The PDK used here is IHP SG13G2 with a modified .lib file: the timing, capacitance and power values were changed, while the .lef, .gds and wire RC files are unchanged. All results below are for the modified .lib, and differ from what the original PDK gives.

[src/rtl/dsp_sequencer.sv]
// dsp_sequencer: frame-level instruction sequencer for dsp_core.
// On each sample tick it streams program memory from address 0 into the core,
// one word per clock. It then issues NOPs until the core pipeline drains and
// pulses frame_done. Between frames it grants the host access to parameter
// memory. Ticks that cannot be honoured are counted as overruns.
// Optional feature macro: DSP_SEQ_OVERRUN_COUNT_EN. When it is defined,
// overrun_count is a 16-bit saturating event counter. When it is not defined,
// overrun_count is tied to zero.
module dsp_sequencer #(
  parameter int INSTR_WIDTH     = 26,
  parameter int PROG_ADDR_WIDTH = 10,
  parameter int PIPE_DEPTH      = 4
) (
  input  logic                       clk,
  input  logic                       reset_n,
  input  logic                       sample_tick,
  input  logic [PROG_ADDR_WIDTH:0]   prog_len,
  output logic [PROG_ADDR_WIDTH-1:0] prog_rd_addr,
  output logic                       prog_rd_en,
  input  logic [INSTR_WIDTH-1:0]     prog_rd_data,
  output logic [INSTR_WIDTH-1:0]     instruction,
  output logic                       busy,
  output logic                       frame_done,
  input  logic                       host_req,
  output logic                       host_gnt,
  output logic                       overrun,
  input  logic                       overrun_clr,
  output logic [15:0]                overrun_count
);

  localparam int LEN_W   = PROG_ADDR_WIDTH + 1;
  // The drain window covers every stage after decode plus the cycle that
  // carries frame_done, so the counter runs from 0 to PIPE_DEPTH+1.
  localparam int DRAIN_W = $clog2(PIPE_DEPTH + 2);

  localparam logic [LEN_W-1:0]   MAX_LEN    = {1'b1, {PROG_ADDR_WIDTH{1'b0}}};
  localparam logic [DRAIN_W-1:0] DRAIN_LAST = DRAIN_W'(PIPE_DEPTH + 1);

  typedef enum logic [1:0] {
    S_IDLE  = 2'd0,
    S_FETCH = 2'd1,
    S_DRAIN = 2'd2,
    S_HOST  = 2'd3
  } state_t;

  state_t                     state_reg, state_next;
  logic [PROG_ADDR_WIDTH-1:0] addr_reg, addr_next;
  logic [LEN_W-1:0]           len_reg, len_next;
  logic [DRAIN_W-1:0]         drain_cnt_reg, drain_cnt_next;
  logic                       pending_reg, pending_next;
  logic                       issue_reg;
  logic                       overrun_reg, overrun_next;

  logic [LEN_W-1:0]           len_clamped;
  logic                       busy_int;
  logic                       overrun_event;
  logic                       last_fetch;

  // Frame length sampled at frame start, capped at the size of program memory.
  assign len_clamped = (prog_len > MAX_LEN) ? MAX_LEN : prog_len;

  assign busy_int = (state_reg == S_FETCH) || (state_reg == S_DRAIN);

  // A tick is lost if a frame is running or if a tick is already queued.
  assign overrun_event = sample_tick && (busy_int || pending_reg);

  // The last fetch issues address len-1. len is never zero in FETCH.
  assign last_fetch = ({1'b0, addr_reg} == (len_reg - LEN_W'(1)));

  // State and datapath registers for the frame walker.
  always_ff @(posedge clk or negedge reset_n) begin
    if (!reset_n) begin
      state_reg     <= S_IDLE;
      addr_reg      <= '0;
      len_reg       <= '0;
      drain_cnt_reg <= '0;
      pending_reg   <= 1'b0;
    end else begin
      state_reg     <= state_next;
      addr_reg      <= addr_next;
      len_reg       <= len_next;
      drain_cnt_reg <= drain_cnt_next;
      pending_reg   <= pending_next;
    end
  end

  // Next-state logic. A tick, live or pending, beats a host request in IDLE.
  always_comb begin
    state_next     = state_reg;
    addr_next      = addr_reg;
    len_next       = len_reg;
    drain_cnt_next = drain_cnt_reg;
    pending_next   = pending_reg;
    case (state_reg)
      S_IDLE: begin
        if (sample_tick || pending_reg) begin
          // A pending tick is consumed here. A live tick in the same cycle is dropped.
          pending_next   = 1'b0;
          len_next       = len_clamped;
          addr_next      = '0;
          drain_cnt_next = '0;
          state_next     = (len_clamped == '0) ? S_DRAIN : S_FETCH;
        end else if (host_req) begin
          state_next = S_HOST;
        end
      end
      S_FETCH: begin
        addr_next = addr_reg + PROG_ADDR_WIDTH'(1);
        if (last_fetch) begin
          drain_cnt_next = '0;
          state_next     = S_DRAIN;
        end
      end
      S_DRAIN: begin
        if (drain_cnt_reg == DRAIN_LAST) begin
          state_next = S_IDLE;
        end else begin
          drain_cnt_next = drain_cnt_reg + DRAIN_W'(1);
        end
      end
      S_HOST: begin
        // Only one tick can be queued while the host holds memory.
        if (sample_tick && !pending_reg) begin
          pending_next = 1'b1;
        end
        if (!host_req) begin
          state_next = S_IDLE;
        end
      end
      default: begin
        state_next = S_IDLE;
      end
    endcase
  end

  // A read issued this cycle returns data next cycle, so this flag marks that cycle.
  always_ff @(posedge clk or negedge reset_n) begin
    if (!reset_n) begin
      issue_reg <= 1'b0;
    end else begin
      issue_reg <= (state_reg == S_FETCH);
    end
  end

  // Program memory port and status outputs, decoded from the state.
  assign prog_rd_en   = (state_reg == S_FETCH);
  assign prog_rd_addr = (state_reg == S_FETCH) ? addr_reg : '0;
  assign busy         = busy_int;
  assign frame_done   = (state_reg == S_DRAIN) && (drain_cnt_reg == DRAIN_LAST);
  assign host_gnt     = (state_reg == S_HOST);

  // Pass the returned program word to the core only in the cycle after a read.
  // Every other cycle carries an all-zero NOP.
  genvar gi;
  generate
    for (gi = 0; gi < INSTR_WIDTH; gi++) begin : g_instr_gate
      assign instruction[gi] = issue_reg & prog_rd_data[gi];
    end
  endgenerate

  // Sticky overrun flag. A new event takes priority over a clear in the same cycle.
  always_comb begin
    overrun_next = overrun_reg;
    if (overrun_event) begin
      overrun_next = 1'b1;
    end else if (overrun_clr) begin
      overrun_next = 1'b0;
    end
  end

  // Overrun flag register.
  always_ff @(posedge clk or negedge reset_n) begin
    if (!reset_n) begin
      overrun_reg <= 1'b0;
    end else begin
      overrun_reg <= overrun_next;
    end
  end

  assign overrun = overrun_reg;

`ifdef DSP_SEQ_OVERRUN_COUNT_EN
  logic [15:0] overrun_count_reg, overrun_count_next;

  // Saturating event counter. A clear and an event in the same cycle leave a count of one.
  always_comb begin
    overrun_count_next = overrun_count_reg;
    if (overrun_clr) begin
      overrun_count_next = overrun_event ? 16'd1 : 16'd0;
    end else if (overrun_event && (overrun_count_reg != 16'hFFFF)) begin
      overrun_count_next = overrun_count_reg + 16'd1;
    end
  end

  // Overrun counter register.
  always_ff @(posedge clk or negedge reset_n) begin
    if (!reset_n) begin
      overrun_count_reg <= 16'd0;
    end else begin
      overrun_count_reg <= overrun_count_next;
    end
  end

  assign overrun_count = overrun_count_reg;
`else
  assign overrun_count = 16'd0;
`endif

endmodule
[config.mk]
export PLATFORM = ihp-sg13g2
export DESIGN_NAME = dsp_sequencer
export DESIGN_NICKNAME = d
export VERILOG_FILES = /design/src/rtl/dsp_sequencer.sv
export SDC_FILE = /design/constraint.sdc
export NUM_CORES = 1
export LEC_CHECK = 0
export ABC_AREA = 1
export BUFFER_PORTS_ARGS = -buffer_cell sg13g2_buf_1
export CAP_MARGIN = 20
export CELL_PAD_IN_SITES_DETAIL_PLACEMENT = 0
export CELL_PAD_IN_SITES_GLOBAL_PLACEMENT = 2
export CORE_UTILIZATION = 29
export DETAILED_ROUTE_END_ITERATION = 8
export HOLD_SLACK_MARGIN = 0.15
export LIB_FILES = /design/modified/sg13g2_stdcell_typ_1p20V_25C.lib
export PLACE_DENSITY = 0.92
export SLEW_MARGIN = 10
export SYNTH_ARGS = -nofsm -noshare
export SYNTH_HDL_FRONTEND = slang
export SYNTH_SLANG_ARGS = --single-unit
[constraint.sdc]
create_clock -name clk -period 1.95 [get_ports clk]
set_clock_uncertainty 0.1 [all_clocks]
set_input_delay 0.195 -clock clk [delete_from_list [all_inputs] [get_ports clk]]
set_output_delay 0.195 -clock clk [all_outputs]
set_load 0.02 [all_outputs]
[ihp-sg13g2_excerpts/config.mk]
# From ihp-sg13g2/config.mk (excerpt)
# A value set with ?= is a default, which the design's own settings replace.
export DONT_USE_CELLS += \
sg13g2_lgcp_1 \
sg13g2_sighold \
sg13g2_slgcp_1 \
sg13g2_dfrbp_2
export MIN_ROUTING_LAYER    ?= Metal2
export MAX_ROUTING_LAYER    ?= Metal5
[ihp-sg13g2_excerpts/tech.lef]
# From ihp-sg13g2/lef/sg13g2_tech.lef (excerpt)
LAYER Metal2
  TYPE ROUTING ;
  DIRECTION VERTICAL ;
  PITCH 0.48 ;
  WIDTH 0.20 ;
END Metal2
LAYER Metal3
  TYPE ROUTING ;
  DIRECTION HORIZONTAL ;
  PITCH 0.42 ;
  WIDTH 0.20 ;
END Metal3
LAYER Metal4
  TYPE ROUTING ;
  DIRECTION VERTICAL ;
  PITCH 0.48 ;
  WIDTH 0.20 ;
END Metal4
LAYER Metal5
  TYPE ROUTING ;
  DIRECTION HORIZONTAL ;
  PITCH 0.42 ;
  WIDTH 0.20 ;
END Metal5
# From ihp-sg13g2/lef/sg13g2_stdcell.lef (excerpt)
SITE CoreSite
  CLASS CORE ;
  SIZE 0.48 BY 3.78 ;
END CoreSite
[ihp-sg13g2_excerpts/setRC.tcl]
# From ihp-sg13g2/setRC.tcl (excerpt)
# Resistance in kohm and capacitance in pF, per um of wire. Final timing uses extracted values instead.
set_layer_rc -layer Metal2 -resistance 2.53519E-03 -capacitance 1.69121E-04
set_layer_rc -layer Metal3 -resistance 1.54329E-03 -capacitance 1.82832E-04
set_layer_rc -layer Metal4 -resistance 6.31424E-04 -capacitance 1.66454E-04
set_layer_rc -layer Metal5 -resistance 6.84051E-04 -capacitance 8.57431E-05
set_wire_rc -signal -resistance 2.07259E-03 -capacitance 1.73072E-04
set_wire_rc -clock -resistance 2.48603E-03 -capacitance 1.44812E-04
[ihp-sg13g2_excerpts/modified/cells.lib]
/* modified .lib (not the original values) */
/* An excerpt, not the whole library; the values are the modified ones that the flow read. Cells:
   for some kinds of gate, the type with the most instances after synthesis (run 1). It also covers
   part of the worst setup path after synthesis (run 1). Some of that path's arcs have their delay
   table, with only the index points near the path's slews and loads. Further tables are examples,
   with their first few index points only. Everything else is left out. */
/* /design/modified/sg13g2_stdcell_typ_1p20V_25C.lib (modified) */
library (sg13g2_stdcell_typ_1p20V_25C) {
  delay_model : table_lookup;
  capacitive_load_unit (1,pf);
  leakage_power_unit : "1pW";
  time_unit : "1ns";
  voltage_unit : "1V";
  nom_voltage : 1.2;
  power_lut_template (POWER_7x7ds1) {
    variable_1 : input_transition_time;
    variable_2 : total_output_net_capacitance;
  }
  lu_table_template (TIMING_DELAY_7x7ds1) {
    variable_1 : input_net_transition;
    variable_2 : total_output_net_capacitance;
  }
  power_lut_template (passive_POWER_7x1ds1) {
    variable_1 : input_transition_time;
  }
  cell (sg13g2_a21oi_1) {
    area : 9.072;
    cell_leakage_power : 209.493;
    pin (Y) {
      direction : "output";
      function : "!((A1*A2)+B1)";
      timing () {
        related_pin : "A1";
        timing_sense : negative_unate;
        timing_type : combinational;
        cell_rise (TIMING_DELAY_7x7ds1) {
          index_1 ("0.0186, 0.0966");
          index_2 ("0.001, 0.0234");
          values ( \
            "0.0408119, 0.155472", \
            "0.0632036, 0.183711" \
          );
        }
      }
    }
    pin (A1) {
      direction : "input";
      capacitance : 0.00289336;
      rise_capacitance : 0.00286648;
      fall_capacitance : 0.00292024;
    }
    pin (A2) {
      direction : "input";
      capacitance : 0.00292751;
      rise_capacitance : 0.00297199;
      fall_capacitance : 0.00288303;
    }
    pin (B1) {
      direction : "input";
      capacitance : 0.00276316;
      rise_capacitance : 0.00283085;
      fall_capacitance : 0.00269548;
    }
  }
  cell (sg13g2_and3_1) {
    area : 12.7008;
    cell_leakage_power : 130.529;
    pin (X) {
      direction : "output";
      function : "(A*B*C)";
      timing () {
        related_pin : "A";
        timing_sense : positive_unate;
        timing_type : combinational;
        cell_rise (TIMING_DELAY_7x7ds1) {
          index_1 ("0.0186, 0.0966");
          index_2 ("0.001, 0.0234, 0.039");
          values ( \
            "0.0692233, 0.127441, 0.161293", \
            "0.093709, 0.15232, 0.186393" \
          );
        }
      }
    }
    pin (A) {
      direction : "input";
      capacitance : 0.00304286;
      rise_capacitance : 0.00303432;
      fall_capacitance : 0.0030514;
    }
    pin (B) {
      direction : "input";
      capacitance : 0.00301729;
      rise_capacitance : 0.00306784;
      fall_capacitance : 0.00296675;
    }
    pin (C) {
      direction : "input";
      capacitance : 0.00302698;
      rise_capacitance : 0.00309193;
      fall_capacitance : 0.00296202;
    }
  }
  cell (sg13g2_buf_1) {
    area : 7.2576;
    cell_leakage_power : 129.071;
    pin (X) {
      direction : "output";
      function : "A";
      timing () {
        related_pin : "A";
        timing_sense : positive_unate;
        timing_type : combinational;
        cell_rise (TIMING_DELAY_7x7ds1) {
          index_1 ("0.0186, 0.0966, 0.174");
          index_2 ("0.001, 0.0234, 0.039");
          values ( \
            "0.0382697, 0.0887925, 0.122346", \
            "0.0638902, 0.114906, 0.148514", \
            "0.0799168, 0.1315, 0.165044" \
          );
        }
      }
    }
    pin (A) {
      direction : "input";
      capacitance : 0.0026708;
      rise_capacitance : 0.00270542;
      fall_capacitance : 0.00263618;
    }
  }
  cell (sg13g2_dfrbpq_1) {
    area : 48.9888;
    cell_leakage_power : 515.621;
    pin (Q) {
      direction : "output";
      function : "IQ";
      timing () {
        related_pin : "CLK";
        timing_sense : non_unate;
        timing_type : rising_edge;
        cell_fall (TIMING_DELAY_7x7ds1) {
          index_1 ("0.0186, 0.0966, 0.174");
          index_2 ("0.0234, 0.039, 0.0648");
          values ( \
            "0.190297, 0.221795, 0.273782", \
            "0.224636, 0.256259, 0.308218", \
            "0.247617, 0.279205, 0.331148" \
          );
        }
      }
    }
    pin (CLK) {
      direction : "input";
      capacitance : 0.00274198;
      rise_capacitance : 0.00293966;
      fall_capacitance : 0.00251136;
      internal_power () {
        rise_power (passive_POWER_7x1ds1) {
          index_1 ("0.0186, 0.0966, 0.174");
          values ( \
            "0.0144713, 0.0139653, 0.0139998" \
          );
        }
      }
    }
    pin (D) {
      direction : "input";
      capacitance : 0.00140542;
      rise_capacitance : 0.00139543;
      fall_capacitance : 0.00141542;
    }
    pin (RESET_B) {
      direction : "input";
      capacitance : 0.00503579;
      rise_capacitance : 0.00504562;
      fall_capacitance : 0.0050276;
    }
    ff (IQ,IQN) {
      clear : "RESET_B'";
      clocked_on : "CLK";
      next_state : "D";
    }
  }
  cell (sg13g2_inv_1) {
    area : 5.4432;
    cell_leakage_power : 101.435;
    pin (Y) {
      direction : "output";
      function : "!(A)";
      timing () {
        related_pin : "A";
        timing_sense : negative_unate;
        timing_type : combinational;
        cell_rise (TIMING_DELAY_7x7ds1) {
          index_1 ("0.0186, 0.0966");
          index_2 ("0.001, 0.0234");
          values ( \
            "0.0185082, 0.0764072", \
            "0.0358501, 0.114641" \
          );
        }
      }
      internal_power () {
        related_pin : "A";
        rise_power (POWER_7x7ds1) {
          index_1 ("0.0186, 0.0966, 0.174");
          index_2 ("0.001, 0.0234, 0.039");
          values ( \
            "0.00212572, 0.00273354, 0.00272518", \
            "0.00212509, 0.00239519, 0.00250251", \
            "0.00238196, 0.00231721, 0.00238204" \
          );
        }
      }
    }
    pin (A) {
      direction : "input";
      capacitance : 0.00272408;
      rise_capacitance : 0.00277324;
      fall_capacitance : 0.00267492;
    }
  }
  cell (sg13g2_nand2_1) {
    area : 7.2576;
    cell_leakage_power : 146.242;
    pin (Y) {
      direction : "output";
      function : "!(A*B)";
      timing () {
        related_pin : "A";
        timing_sense : negative_unate;
        timing_type : combinational;
        cell_fall (TIMING_DELAY_7x7ds1) {
          index_1 ("0.0186, 0.0966");
          index_2 ("0.001, 0.0234");
          values ( \
            "0.0186926, 0.076968", \
            "0.0328173, 0.102671" \
          );
        }
      }
      internal_power () {
        related_pin : "B";
        rise_power (POWER_7x7ds1) {
          index_1 ("0.0186, 0.0966, 0.174");
          index_2 ("0.001, 0.0234, 0.039");
          values ( \
            "0.00235932, 0.00253777, 0.00250792", \
            "0.00217481, 0.00237313, 0.00237941", \
            "0.00231552, 0.00229854, 0.00234342" \
          );
        }
      }
    }
    pin (A) {
      direction : "input";
      capacitance : 0.00328996;
      rise_capacitance : 0.00333751;
      fall_capacitance : 0.00324241;
    }
    pin (B) {
      direction : "input";
      capacitance : 0.00339506;
      rise_capacitance : 0.00352947;
      fall_capacitance : 0.00326063;
    }
  }
  cell (sg13g2_nand2_2) {
    area : 10.8864;
    pin (Y) {
      direction : "output";
      function : "!(A*B)";
      timing () {
        related_pin : "A";
        timing_sense : negative_unate;
        timing_type : combinational;
        cell_rise (TIMING_DELAY_7x7ds1) {
          index_1 ("0.0186, 0.0966, 0.174");
          index_2 ("0.001, 0.0468");
          values ( \
            "0.0126758, 0.0537497", \
            "0.0241626, 0.0801982", \
            "0.0297128, 0.101037" \
          );
        }
      }
    }
    pin (A) {
      direction : "input";
      capacitance : 0.00637445;
      rise_capacitance : 0.00648001;
      fall_capacitance : 0.00626889;
    }
    pin (B) {
      direction : "input";
      capacitance : 0.00651297;
      rise_capacitance : 0.00678563;
      fall_capacitance : 0.0062403;
    }
  }
  cell (sg13g2_nor2_1) {
    area : 7.2576;
    cell_leakage_power : 132.678;
    pin (Y) {
      direction : "output";
      function : "!(A+B)";
    }
    pin (A) {
      direction : "input";
      capacitance : 0.00291905;
      rise_capacitance : 0.00289169;
      fall_capacitance : 0.00294641;
    }
    pin (B) {
      direction : "input";
      capacitance : 0.0028023;
      rise_capacitance : 0.00287306;
      fall_capacitance : 0.00273153;
    }
  }
  cell (sg13g2_nor2_2) {
    area : 10.8864;
    pin (Y) {
      direction : "output";
      function : "!(A+B)";
      timing () {
        related_pin : "A";
        timing_sense : negative_unate;
        timing_type : combinational;
        cell_rise (TIMING_DELAY_7x7ds1) {
          index_1 ("0.0186, 0.0966");
          index_2 ("0.001, 0.0234, 0.039");
          values ( \
            "0.0252125, 0.0679699, 0.0969984", \
            "0.040146, 0.0876147, 0.117153" \
          );
        }
      }
    }
    pin (A) {
      direction : "input";
      capacitance : 0.00557119;
      rise_capacitance : 0.0055273;
      fall_capacitance : 0.00561508;
    }
    pin (B) {
      direction : "input";
      capacitance : 0.00538015;
      rise_capacitance : 0.00552108;
      fall_capacitance : 0.00523921;
    }
  }
  cell (sg13g2_o21ai_1) {
    area : 9.072;
    cell_leakage_power : 238.083;
    pin (Y) {
      direction : "output";
      function : "!((A1+A2)*B1)";
      timing () {
        related_pin : "A1";
        timing_sense : negative_unate;
        timing_type : combinational;
        cell_rise (TIMING_DELAY_7x7ds1) {
          index_1 ("0.0186, 0.0966");
          index_2 ("0.001, 0.0234");
          values ( \
            "0.0360944, 0.120759", \
            "0.0514881, 0.138257" \
          );
        }
      }
    }
    pin (A1) {
      direction : "input";
      capacitance : 0.00468645;
      rise_capacitance : 0.00481521;
      fall_capacitance : 0.0045577;
    }
    pin (A2) {
      direction : "input";
      capacitance : 0.00464343;
      rise_capacitance : 0.00490328;
      fall_capacitance : 0.00438359;
    }
    pin (B1) {
      direction : "input";
      capacitance : 0.00446139;
      rise_capacitance : 0.00458647;
      fall_capacitance : 0.0043363;
    }
  }
  cell (sg13g2_tielo) {
    area : 7.2576;
    cell_leakage_power : 56.1126;
    pin (L_LO) {
      direction : "output";
      function : "0";
    }
  }
  cell (sg13g2_xnor2_1) {
    area : 14.5152;
    cell_leakage_power : 255.145;
    pin (Y) {
      direction : "output";
      function : "!(A^B)";
      timing () {
        related_pin : "A";
        timing_sense : non_unate;
        timing_type : combinational;
        cell_rise (TIMING_DELAY_7x7ds1) {
          index_1 ("0.0186, 0.0966");
          index_2 ("0.001, 0.0234, 0.039");
          values ( \
            "0.0440608, 0.150996, 0.223841", \
            "0.0663696, 0.177052, 0.250192" \
          );
        }
      }
    }
    pin (A) {
      direction : "input";
      capacitance : 0.00590288;
      rise_capacitance : 0.00593773;
      fall_capacitance : 0.00586803;
    }
    pin (B) {
      direction : "input";
      capacitance : 0.00534273;
      rise_capacitance : 0.00536509;
      fall_capacitance : 0.00532036;
    }
  }
}
The following results are with the modified .lib, not the original.
=== Word-level counts from Yosys, hierarchy flattened ===
Cells that the tools add are included.

* Register bits: 29
* Bits in latches: 0
* Memory bits (writable): 0
* Memory bits (read-only): 0
* Input port bits: 42
* Output and inout port bits: 57
* Logic and storage cells: 87
* Memories: 0

* $add $sub $neg: 3
* Multiply operators: 0
* Div/mod/pow operators: 0
* $lt $le $gt $ge: 1
* Equality and inequality tests: 12
* Shifts and indexed selects: 0
* Multiplexer cells: 20
* Bitwise gates (word level): 26
* Reductions and logical operators: 18

{| class="wikitable"
|+ Operators by type and width
! kind !! count
|-
| $and A1 B1 Y1 || 26
|-
| $mux W10 || 2
|-
| $pmux W10 S2 || 1
|-
| $mux W2 || 6
|-
| $eq A10 B11 Y1 || 1
|-
| $gt A11 B11 Y1 const B || 1
|-
| $logic_not A11 Y1 || 1
|-
| $mux W11 || 1
|-
| $sub A11 B1 Y11 const B || 1
|-
| $add A10 B1 Y10 const B || 1
|-
| $mux W3 || 3
|-
| $pmux W3 S3 || 1
|-
| $pmux W2 S4 || 1
|-
| $reduce_and A4 Y1 || 2
|-
| $ne A2 B1 Y1 const B || 3
|-
| $ne A2 B2 Y1 const B || 3
|-
| $reduce_bool A2 Y1 || 3
|-
| $eq A2 B2 Y1 const B || 2
|-
| $mux W1 || 4
|-
| $reduce_and A2 Y1 || 2
|-
| $add A3 B1 Y3 const B || 1
|-
| $eq A3 B3 Y1 const B || 1
|-
| $logic_and A1 B1 Y1 || 3
|-
| $logic_or A1 B1 Y1 || 3
|-
| 7 further kinds || 7
|}

=== Longest topological paths before layout ===
Gate-level depths: netlist (run 1).

* Word-level depth: 6
* Depth in mapped cells: 16
* Mapped depth without buffers: 16

=== Worst setup path before layout (run 1) ===
No wires, ideal clock.

* Path type: register to register
* Start: register len_reg[1]
* End: register drain_cnt_reg[0]
* Library setup time: 0.105 ns
* Arrival time: 0.773 ns
* Required time: 1.745 ns
* Slack: 0.972 ns
* Stages on the path, launching flop included: 13
* Path buffers: 0
* Period minus slack after synthesis: 0.978 ns
* Cell sequence: dfrbpq_1 nor2_2 nand4_1 nor3_2 nand4_1 nand2_1 nand2_1 nor2_2 nand3_1 nand2_2 nand2_2 nand2_1 nand2_1

* Cells in the longest elaborated chain, start to end: 4

{| class="wikitable"
|+ Ends and longest elaborated chain
! what !! line !! text
|-
| start, declared || 48 || <nowiki>logic [LEN_W-1:0] len_reg, len_next;</nowiki>
|-
| start signal, assigned || 81 || <nowiki>len_reg <= len_next;</nowiki>
|-
| $sub A11 B1 Y11 || 68 || <nowiki>assign last_fetch = ({1'b0, addr_reg} == (len_reg - LEN_W'(1)));</nowiki>
|-
| $eq A10 B11 Y1 || 68 ||
|-
| $ne A2 B1 Y1 (no source line) || - ||
|-
| $reduce_and A4 Y1 (no source line) || - ||
|-
| end signal, assigned || 82 || <nowiki>drain_cnt_reg <= drain_cnt_next;</nowiki>
|-
| end, declared || 49 || <nowiki>logic [DRAIN_W-1:0] drain_cnt_reg, drain_cnt_next;</nowiki>
|}

No other way between the ends.
A chain may end at the register's enable or synchronous reset.

=== Worst setup path in the final report (run 1) ===
* Start: register state_reg[0]
* End: output port prog_rd_addr[7]

* Cells in the longest elaborated chain, start to end: 2

{| class="wikitable"
|+ Ends and longest elaborated chain
! what !! line !! text
|-
| start, declared || 46 || <nowiki>state_t state_reg, state_next;</nowiki>
|-
| start signal, assigned || 79 || <nowiki>state_reg <= state_next;</nowiki>
|-
| $eq A2 B1 Y1 || 147 || <nowiki>assign prog_rd_addr = (state_reg == S_FETCH) ? addr_reg : '0;</nowiki>
|-
| $mux W10 || 147 ||
|-
| end, declared || 18 || <nowiki>output logic [PROG_ADDR_WIDTH-1:0] prog_rd_addr,</nowiki>
|}

No other way between the ends.

=== Cells and area after synthesis (run 1), for the excerpt's cell types ===
{| class="wikitable"
|+ Cells by type
! cell type !! count !! area of all instances (µm²)
|-
| nand2_1 || 97 || 704.0
|-
| inv_1 || 60 || 326.6
|-
| nor2_1 || 34 || 246.8
|-
| dfrbpq_1 || 29 || 1420.7
|-
| o21ai_1 || 22 || 199.6
|-
| buf_1 || 21 || 152.4
|-
| a21oi_1 || 12 || 108.9
|-
| nor2_2 || 3 || 32.7
|-
| xnor2_1 || 2 || 29.0
|-
| nand2_2 || 2 || 21.8
|-
| and3_1 || 1 || 12.7
|-
| tielo || 1 || 7.3
|-
| other types (11) || 39 || 375.5
|-
| total || 323 || 3637.8
|}

=== Slew, load and delay along the worst setup path after synthesis (run 1) ===
No wires, ideal clock.

* Path type: register to register
* Clock arrival at the launching flip-flop: 0.0000 ns

{| class="wikitable"
|+ Arc by arc
! cell type !! arc !! edges !! input transition (ns) !! load capacitance (pF) !! arc delay (ns) !! arrival at the output (ns)
|-
| dfrbpq_1 || CLK->Q || rise->fall || 0.0000 || 0.0235 || 0.1823 || 0.1823
|-
| nor2_2 || A->Y || fall->rise || 0.0718 || 0.0100 || 0.0538 || 0.2361
|-
| nand4_1 || A->Y || rise->fall || 0.0408 || 0.0150 || 0.1102 || 0.3463
|-
| nor3_2 || C->Y || fall->rise || 0.1226 || 0.0100 || 0.0750 || 0.4213
|-
| nand4_1 || A->Y || rise->fall || 0.0718 || 0.0098 || 0.0914 || 0.5126
|-
| nand2_1 || A->Y || fall->rise || 0.0915 || 0.0035 || 0.0322 || 0.5448
|-
| nand2_1 || B->Y || rise->fall || 0.0246 || 0.0056 || 0.0349 || 0.5797
|-
| nor2_2 || A->Y || fall->rise || 0.0273 || 0.0033 || 0.0314 || 0.6111
|-
| nand3_1 || A->Y || rise->fall || 0.0213 || 0.0063 || 0.0477 || 0.6588
|-
| nand2_2 || A->Y || fall->rise || 0.0472 || 0.0231 || 0.0394 || 0.6982
|-
| nand2_2 || A->Y || rise->fall || 0.0400 || 0.0097 || 0.0333 || 0.7315
|-
| nand2_1 || A->Y || fall->rise || 0.0331 || 0.0033 || 0.0209 || 0.7524
|-
| nand2_1 || A->Y || rise->fall || 0.0206 || 0.0014 || 0.0201 || 0.7726
|}

* Arrival time: 0.7726 ns
* Required time: 1.7450 ns
* Slack: 0.9724 ns

The following results are with the modified .lib, not the original.
==> out/metrics.cfg, run 1 <==
[clock_network]
cts_setup_buffers = 0
cts_sinks = 29
cts_buffers = 9
tritoncts = built
htreeDepth = 3
clkLatencyLatePin_ns = 0.17
cts.path.max_buffers = 2
ctsRootBufferMaster = buf_4
path_clk_slew_ns = 0.03

[synth]
synthCells = 323
synth_area_leaders = dfrbpq_1 (39%), nand2_1 (19%), inv_1 (9.0%)
syn_area_per_cell_um2 = 11.3
ys_warn_count = 1
synth_seq_cells = 29
synth_top_area_share_pct = 39.1
yosysTopAreaCell = dfrbpq_1
syn_area_mm2 = 0.00364
synthDistinctLibCells = 23
ys_seq_area_share_pct = 39.1

[worst_setup_path]
crit_path_end_kind = primary output
cp_slowest_stage_delay_ns = 0.24
cp_cell_sequence = inv_1 -> nor2_2 -> inv_1 -> buf_1 -> nor2_1 -> buf_1
cp.arrival_ns = 1.07
cp_slowest_cell = dfrbpq_1
crit_type = flip-flop to primary output
cp-startpoint = state_reg[0]
timing.rr.start = state_reg[0]
worst-path-max-fanout = 8
cp-start-kind = flip-flop
required_ns = 1.65
critical_path_buf_inv_count = 4
critPathTopFamily = buffers and inverters

[route]
route.detailed.drc = 0
vias = 2162
routed_wl_mm = 8.99
dr.pass1.iters = 5
metal3WireLength_mm = 4.78
wl_per_cell_um = 20.2
antenna_left = 0
wl_metal4_um = 60
via_per_inst = 4.85
drtIter0Drc = 85
drt-metal2-wl_mm = 4.16

[power]
sequentialPowerShare_pct = 48.5
p_int_uw = 2140
p_switching_uw = 1080
powerDensity_mw_per_mm2 = 668
p_leak_uw = 0.483
power_frac_comb_pct = 40.5
power_frac_clock_pct = 11.0
vdd_ir_drop_max_mv = 11.7
switching_share_pct = 33.4

[status]
run_status = complete, no violations

[grt]
grt_pass1_wl_mm = 14.2
grt_max_degree = 9
grt_pass1_vias = 2167
grt_overflow_total = 0
antenna_found_initial = 0
grt.total_usage_pct = 5.81

[cells_and_area]
final_cell_mix = nand2_1 (97), buf_1 (92), inv_1 (63), nor2_1 (34), dfrbpq_1 (29)
syn_to_final_growth_pct = 32.4
largest_register_ffs = 11
n_antenna_cell = 0
mostFrequentLayoutCell = nand2_1
nets = 487
drive_gt1_share_pct = 3.81

[timing]
min_period_over_period_pct = 69.8
max_freq_ghz = 0.735
hold_viol = 0
relSlewSlack_pct = 91.8
worst_pin_slew_ns = 0.206
drv_fanout = 0
holdWs_ns = 0.167
period_needed_ns = 1.36
drv_slew = 0
fin_tns_setup_ns = 0
rsz0062_at_grt = no
setup_viol = 0

[placed_design]
port_buffers = 82
post-dp-hpwl_mm = 7.39
gp_congestion = 0.526

[worst_hold_path]
hold_path_class = flip-flop to flip-flop
worstHoldStart = drain_cnt_reg[1]

[die]
core-area_mm2 = 0.0122
placement_rows = 29
dieArea_mm2 = 0.0216
die_h_um = 147
io_pins = 99
die_w_um = 147
initial_core_util_pct = 29.8
tap_cells = 0

[job]
drv_cap = 0

==> path summary, 6_finish.rpt <==
check                      slack (ns)  depth (start not counted)               end
setup / recovery                 0.59                          6   prog_rd_addr[7]
hold / removal                   0.17                          2  drain_cnt_reg[1]
setup reg to reg                 0.64                          8           overrun
hold reg to reg                  0.17                          2  drain_cnt_reg[1]
max in group asynchronous        1.22                          3        len_reg[5]
min in group asynchronous        0.18                          1           overrun
==> worst reg2reg max path: cells and delay by family, from the launching register on <==
family          cells  stage delay (ns)
buf+inv             4             0.65
simple gates        2             0.17
flops               1             0.24
compound gates      2             0.06
==> what timing repair did <==
action                                 CTS  global route
hold buffers                            25             0
resized for setup                        0             0
endpoints found under the hold margin   14             0
==> power by group through the flow <==
| stage | logic (uW) | registers, uW | clock network, uW |
|---|---|---|---|
| after detailed placement | 1250 | 1570 | 0 |
| after global routing | 1470 | 1580 | 387 |
| final | 1300 | 1560 | 353 |
| after CTS | 1310 | 1560 | 359 |
| after floorplan | 948 | 1540 | 0 |
| after global placement | 1240 | 1570 | 0 |
==> synthesized netlist by cell type <==
cell type / instances
inv_1: 60
dfrbpq_1: 29
nand2b_1: 1
nand2_2: 2
xor2_1: 1
tielo: 1
nor2b_1: 2
nor2_2: 3
nand3b_1: 1
o21ai_1: 22
nor4_1: 2
nor3_1: 4
nor2_1: 34
nand2_1: 97
a22oi_1: 1
a21oi_1: 12
buf_1: 21
nand3_1: 22
nor3_2: 1
nand4_1: 2
xnor2_1: 2
inv_2: 2
and3_1: 1
==> cell families after synthesis <==
group | Yosys count | synth area share [%]
and+or+nand+nor | 172 | 37.2
buffers and inverters | 83 | 13.6
AOI/OAI and AO/OA | 35 | 8.78
xor gates and xnor gates | 3 | 1.20
DFF | 29 | 39.1
other | 1 | 0.200
==> layout make-up <==
| cell class | count | area, um2 |
|---|---|---|
| inverter | 62 | 341 |
| multi-input combinational | 210 | 1720 |
| clock inverter | 3 | 16.3 |
| timing repair buffer | 117 | 1080 |
| clock buffer | 9 | 131 |
| tie | 16 | 116 |
| fill | 831 | 7390 |
| sequential | 29 | 1420 |
==> metal layers <==
metal,global-route usage [%],part of all wire (%)
Metal2,12.7,46
Metal3,10.7,53
Metal4,0,0.67
Metal5,0,0
==> through the flow <==
stage / utilization [%] / power [uW] / cells / area (um2) / setup slack, ns
2_1_floorplan: - / 2490 / 338 / 3750 / 0.972
3_3_place_gp: 34.9 / 2810 / 409 / 4260 / 0.715
3_5_place_dp: 34.9 / 2820 / 409 / 4260 / 0.732
4_1_cts: 39.5 / 3240 / 446 / 4820 / 0.540
5_1_grt: 39.5 / 3440 / 446 / 4820 / 0.438
6_report: 39.5 / 3220 / 446 / 4820 / 0.590
Power figures use the tool's default switching activity.
==> run 2, diff against run 1 <==
Settings changed: ABC_AREA 1 to 0, CORE_UTILIZATION 29 to 26, PLACE_DENSITY 0.92 to 0.83.
Clock period 1.95 ns to 1.2 ns, I/O delays scaled along.
The following results are with the modified .lib, not the original.
==> out/metrics.cfg, run 2 <==
[synth]
synthCells = 278  ; -14%
ys_seq_area_share_pct = 38.3  ; -0.70 points
synthDistinctLibCells = 30  ; +30%
synth_seq_cells = 29  ; unchanged
syn_area_per_cell_um2 = 13.3  ; +18%
syn_area_mm2 = 0.00371  ; +1.8%
synthFlopType = dfrbpq_1
synth_area_leaders = dfrbpq_1 (38%), and2_1 (9.1%), nand2_1 (6.9%)
yosysMostFrequentCell = and2_1
yosysTopAreaCell = dfrbpq_1
ys_warn_count = 1  ; unchanged
synth_top_area_share_pct = 38.3  ; -0.70 points
synthTopCellsByCount = and2_1 (37), nand2_1 (35), dfrbpq_1 (29), o21ai_1 (28), buf_1 (25)

[clock_network]
cts.path.max_buffers = 2  ; unchanged
tritoncts = built
htreeDepth = 3  ; unchanged
cts_buffers = 9  ; unchanged
cts_sinks = 29  ; unchanged
ctsRootBufferMaster = buf_4
path_clk_slew_ns = 0.03  ; about the same
clkLatencyLatePin_ns = 0.17  ; about the same
cts_setup_buffers = 0  ; unchanged

[placed_design]
dp.cells = 377  ; -7.8%
port_buffers = 82  ; unchanged
placed_area_mm2 = 0.00442  ; +3.8%
gp_congestion = 0.502  ; -4.6%
post-dp-hpwl_mm = 7.31  ; -1.1%

[cells_and_area]
seq_area_mm2 = 0.00142  ; unchanged
nets = 452  ; -7.2%
syn_to_final_growth_pct = 33.3
largest_register_ffs = 11  ; unchanged
n_antenna_cell = 0  ; unchanged
multi_input_area_mm2 = 0.00200  ; +17%
mostFrequentLayoutCell = buf_1
postLayoutCellArea_mm2 = 0.00494  ; +2.5%
final_util_pct = 35.4  ; -4.1 points
final_cell_mix = buf_1 (108), and2_1 (37), nand2_1 (35), dfrbpq_1 (29), o21ai_1 (28)
drive_gt1_share_pct = 4.87  ; +1.1 points
stdcell_count = 411  ; -7.8%
n_fill_cell = 944  ; +14%

[timing]
setup_viol = 0  ; unchanged
min_period_over_period_pct = 93.5
hold_viol = 0  ; unchanged
period_needed_ns = 1.12
drv_slew = 0  ; unchanged
worst_pin_slew_ns = 0.173  ; -0.0328 ns
max_freq_ghz = 0.891
fin_tns_setup_ns = 0  ; unchanged
drv_fanout = 0  ; unchanged
relSlewSlack_pct = 93.1  ; +1.3 points
rsz0062_at_grt = no

[grt]
grt_pass1_wl_mm = 14.2  ; +0.66%
grt.total_usage_pct = 5.28  ; -0.53 points
grt_overflow_total = 0  ; unchanged
antenna_found_initial = 0  ; unchanged
grt_pass1_vias = 2206  ; +1.8%
grt_max_degree = 9  ; unchanged

[power]
vdd_ir_drop_max_mv = 11.1  ; -5.2%
total_power_uw = 5500  ; +71%
powerDensity_mw_per_mm2 = 1110  ; +67%
p_leak_uw = 0.584  ; +21%

[worst_setup_path]
required_ns = 1.17  ; -0.48 ns
timing.rr.start = len_reg[0]
cp-start-kind = flip-flop
crit_type = flip-flop to flip-flop
worst-path-max-fanout = 6  ; -2
rrSetupSlack_ns = 0.08  ; -0.56 ns
cp.arrival_ns = 1.09  ; +0.02 ns
r2r-end = drain_cnt_reg[0]
worst_r2r_path_depth = 6  ; -2
crit_path_end_kind = flip-flop

[die]
tap_cells = 0  ; unchanged
placement_rows = 31  ; +6.9%
dieArea_mm2 = 0.0238  ; +10%
io_pins = 99  ; unchanged
core-area_mm2 = 0.0139  ; +14%
die_h_um = 154  ; +5.0%
die_w_um = 154  ; +5.0%
initial_core_util_pct = 26.6  ; -3.2 points

[worst_hold_path]
hold_path_class = flip-flop to flip-flop
holdPathStages = 2  ; unchanged
worstHoldStart = len_reg[9]
holdPathEnd = len_reg[9]

[status]
run_status = complete, no violations

[route]
wl_per_cell_um = 22.2  ; +9.9%
via_per_inst = 5.32  ; +9.7%
vias = 2185  ; +1.1%
dr.pass1.iters = 4  ; -1
routed_wl_mm = 9.10  ; +1.2%
route.detailed.drc = 0  ; unchanged
antenna_left = 0  ; unchanged
drtIter0Drc = 103  ; +21%

[job]
drv_cap = 0  ; unchanged

run 2: final cells by class:
| type | instances | share of cell area (%) |
|---|---|---|
| multi-input cells | 205 | 40.5 |
| inverters | 18 | 2.02 |
| tie cells | 16 | 2.35 |
| clock buffers | 9 | 2.65 |
| clock inverters | 3 | 0.331 |
| flip-flops and latches | 29 | 28.8 |
| repair buffers | 131 | 23.3 |
run 2: repair_timing:
item	in CTS	in global routing
gates resized for setup	0	3
hold endpoints to repair	19	0
setup endpoints to repair	0	8
hold buffers	22	0
run 2: layer usage:
layer | up-vias | routed length (um) | global-route usage, %
Metal5 | - | 0 | 0
Metal2 | 977 | 4780 | 12.8
Metal4 | 0 | 34 | 0
Metal3 | 14 | 4290 | 8.77
Metal1 | 1194 | - | -
run 2: kinds of logic after synthesis:
| family | after synthesis | share of synthesized area (%) |
|---|---|---|
| compound gates | 54 | 14.7 |
| xor+xnor | 8 | 3.13 |
| buf+inv | 43 | 7.54 |
| flops | 29 | 38.3 |
| mux | 5 | 2.45 |
| other cells | 1 | 0.196 |
| simple gates | 138 | 33.6 |
run 2: stage by stage:
step	setup WS, ns	hold slack (ns)
2_1_floorplan	0.137	0.0751
3_3_place_gp	0.120	0.131
3_5_place_dp	0.0736	0.133
4_1_cts	0.00473	0.157
5_1_grt	0.0153	0.178
6_report	0.0775	0.156
run 2: worst max-delay path, cell delays in order (launching register included):
cell and delay [ns]:
dfrbpq_1 0.19, nor4_2 0.18, and2_1 0.11, nand3b_1 0.07, mux2_1 0.14, and4_2 0.18
a21oi_2 0.05
run 2: worst max path at each step:
stage	cells after the start	to	start
3_5_place_dp	6	drain_cnt_reg[0]	len_reg[0]
4_1_cts	4	prog_rd_addr[5]	state_reg[0]
3_3_place_gp	6	drain_cnt_reg[0]	len_reg[0]
6_report	6	drain_cnt_reg[0]	len_reg[0]
5_1_grt	6	drain_cnt_reg[0]	len_reg[0]
2_1_floorplan	6	drain_cnt_reg[0]	len_reg[1]
run 2: power by group:
| part | switching (uW) | internal, uW |
|---|---|---|
| Combinational | 1270 | 984 |
| Sequential | 277 | 2390 |
| Clock | 251 | 323 |
| Total | 1800 | 3700 |
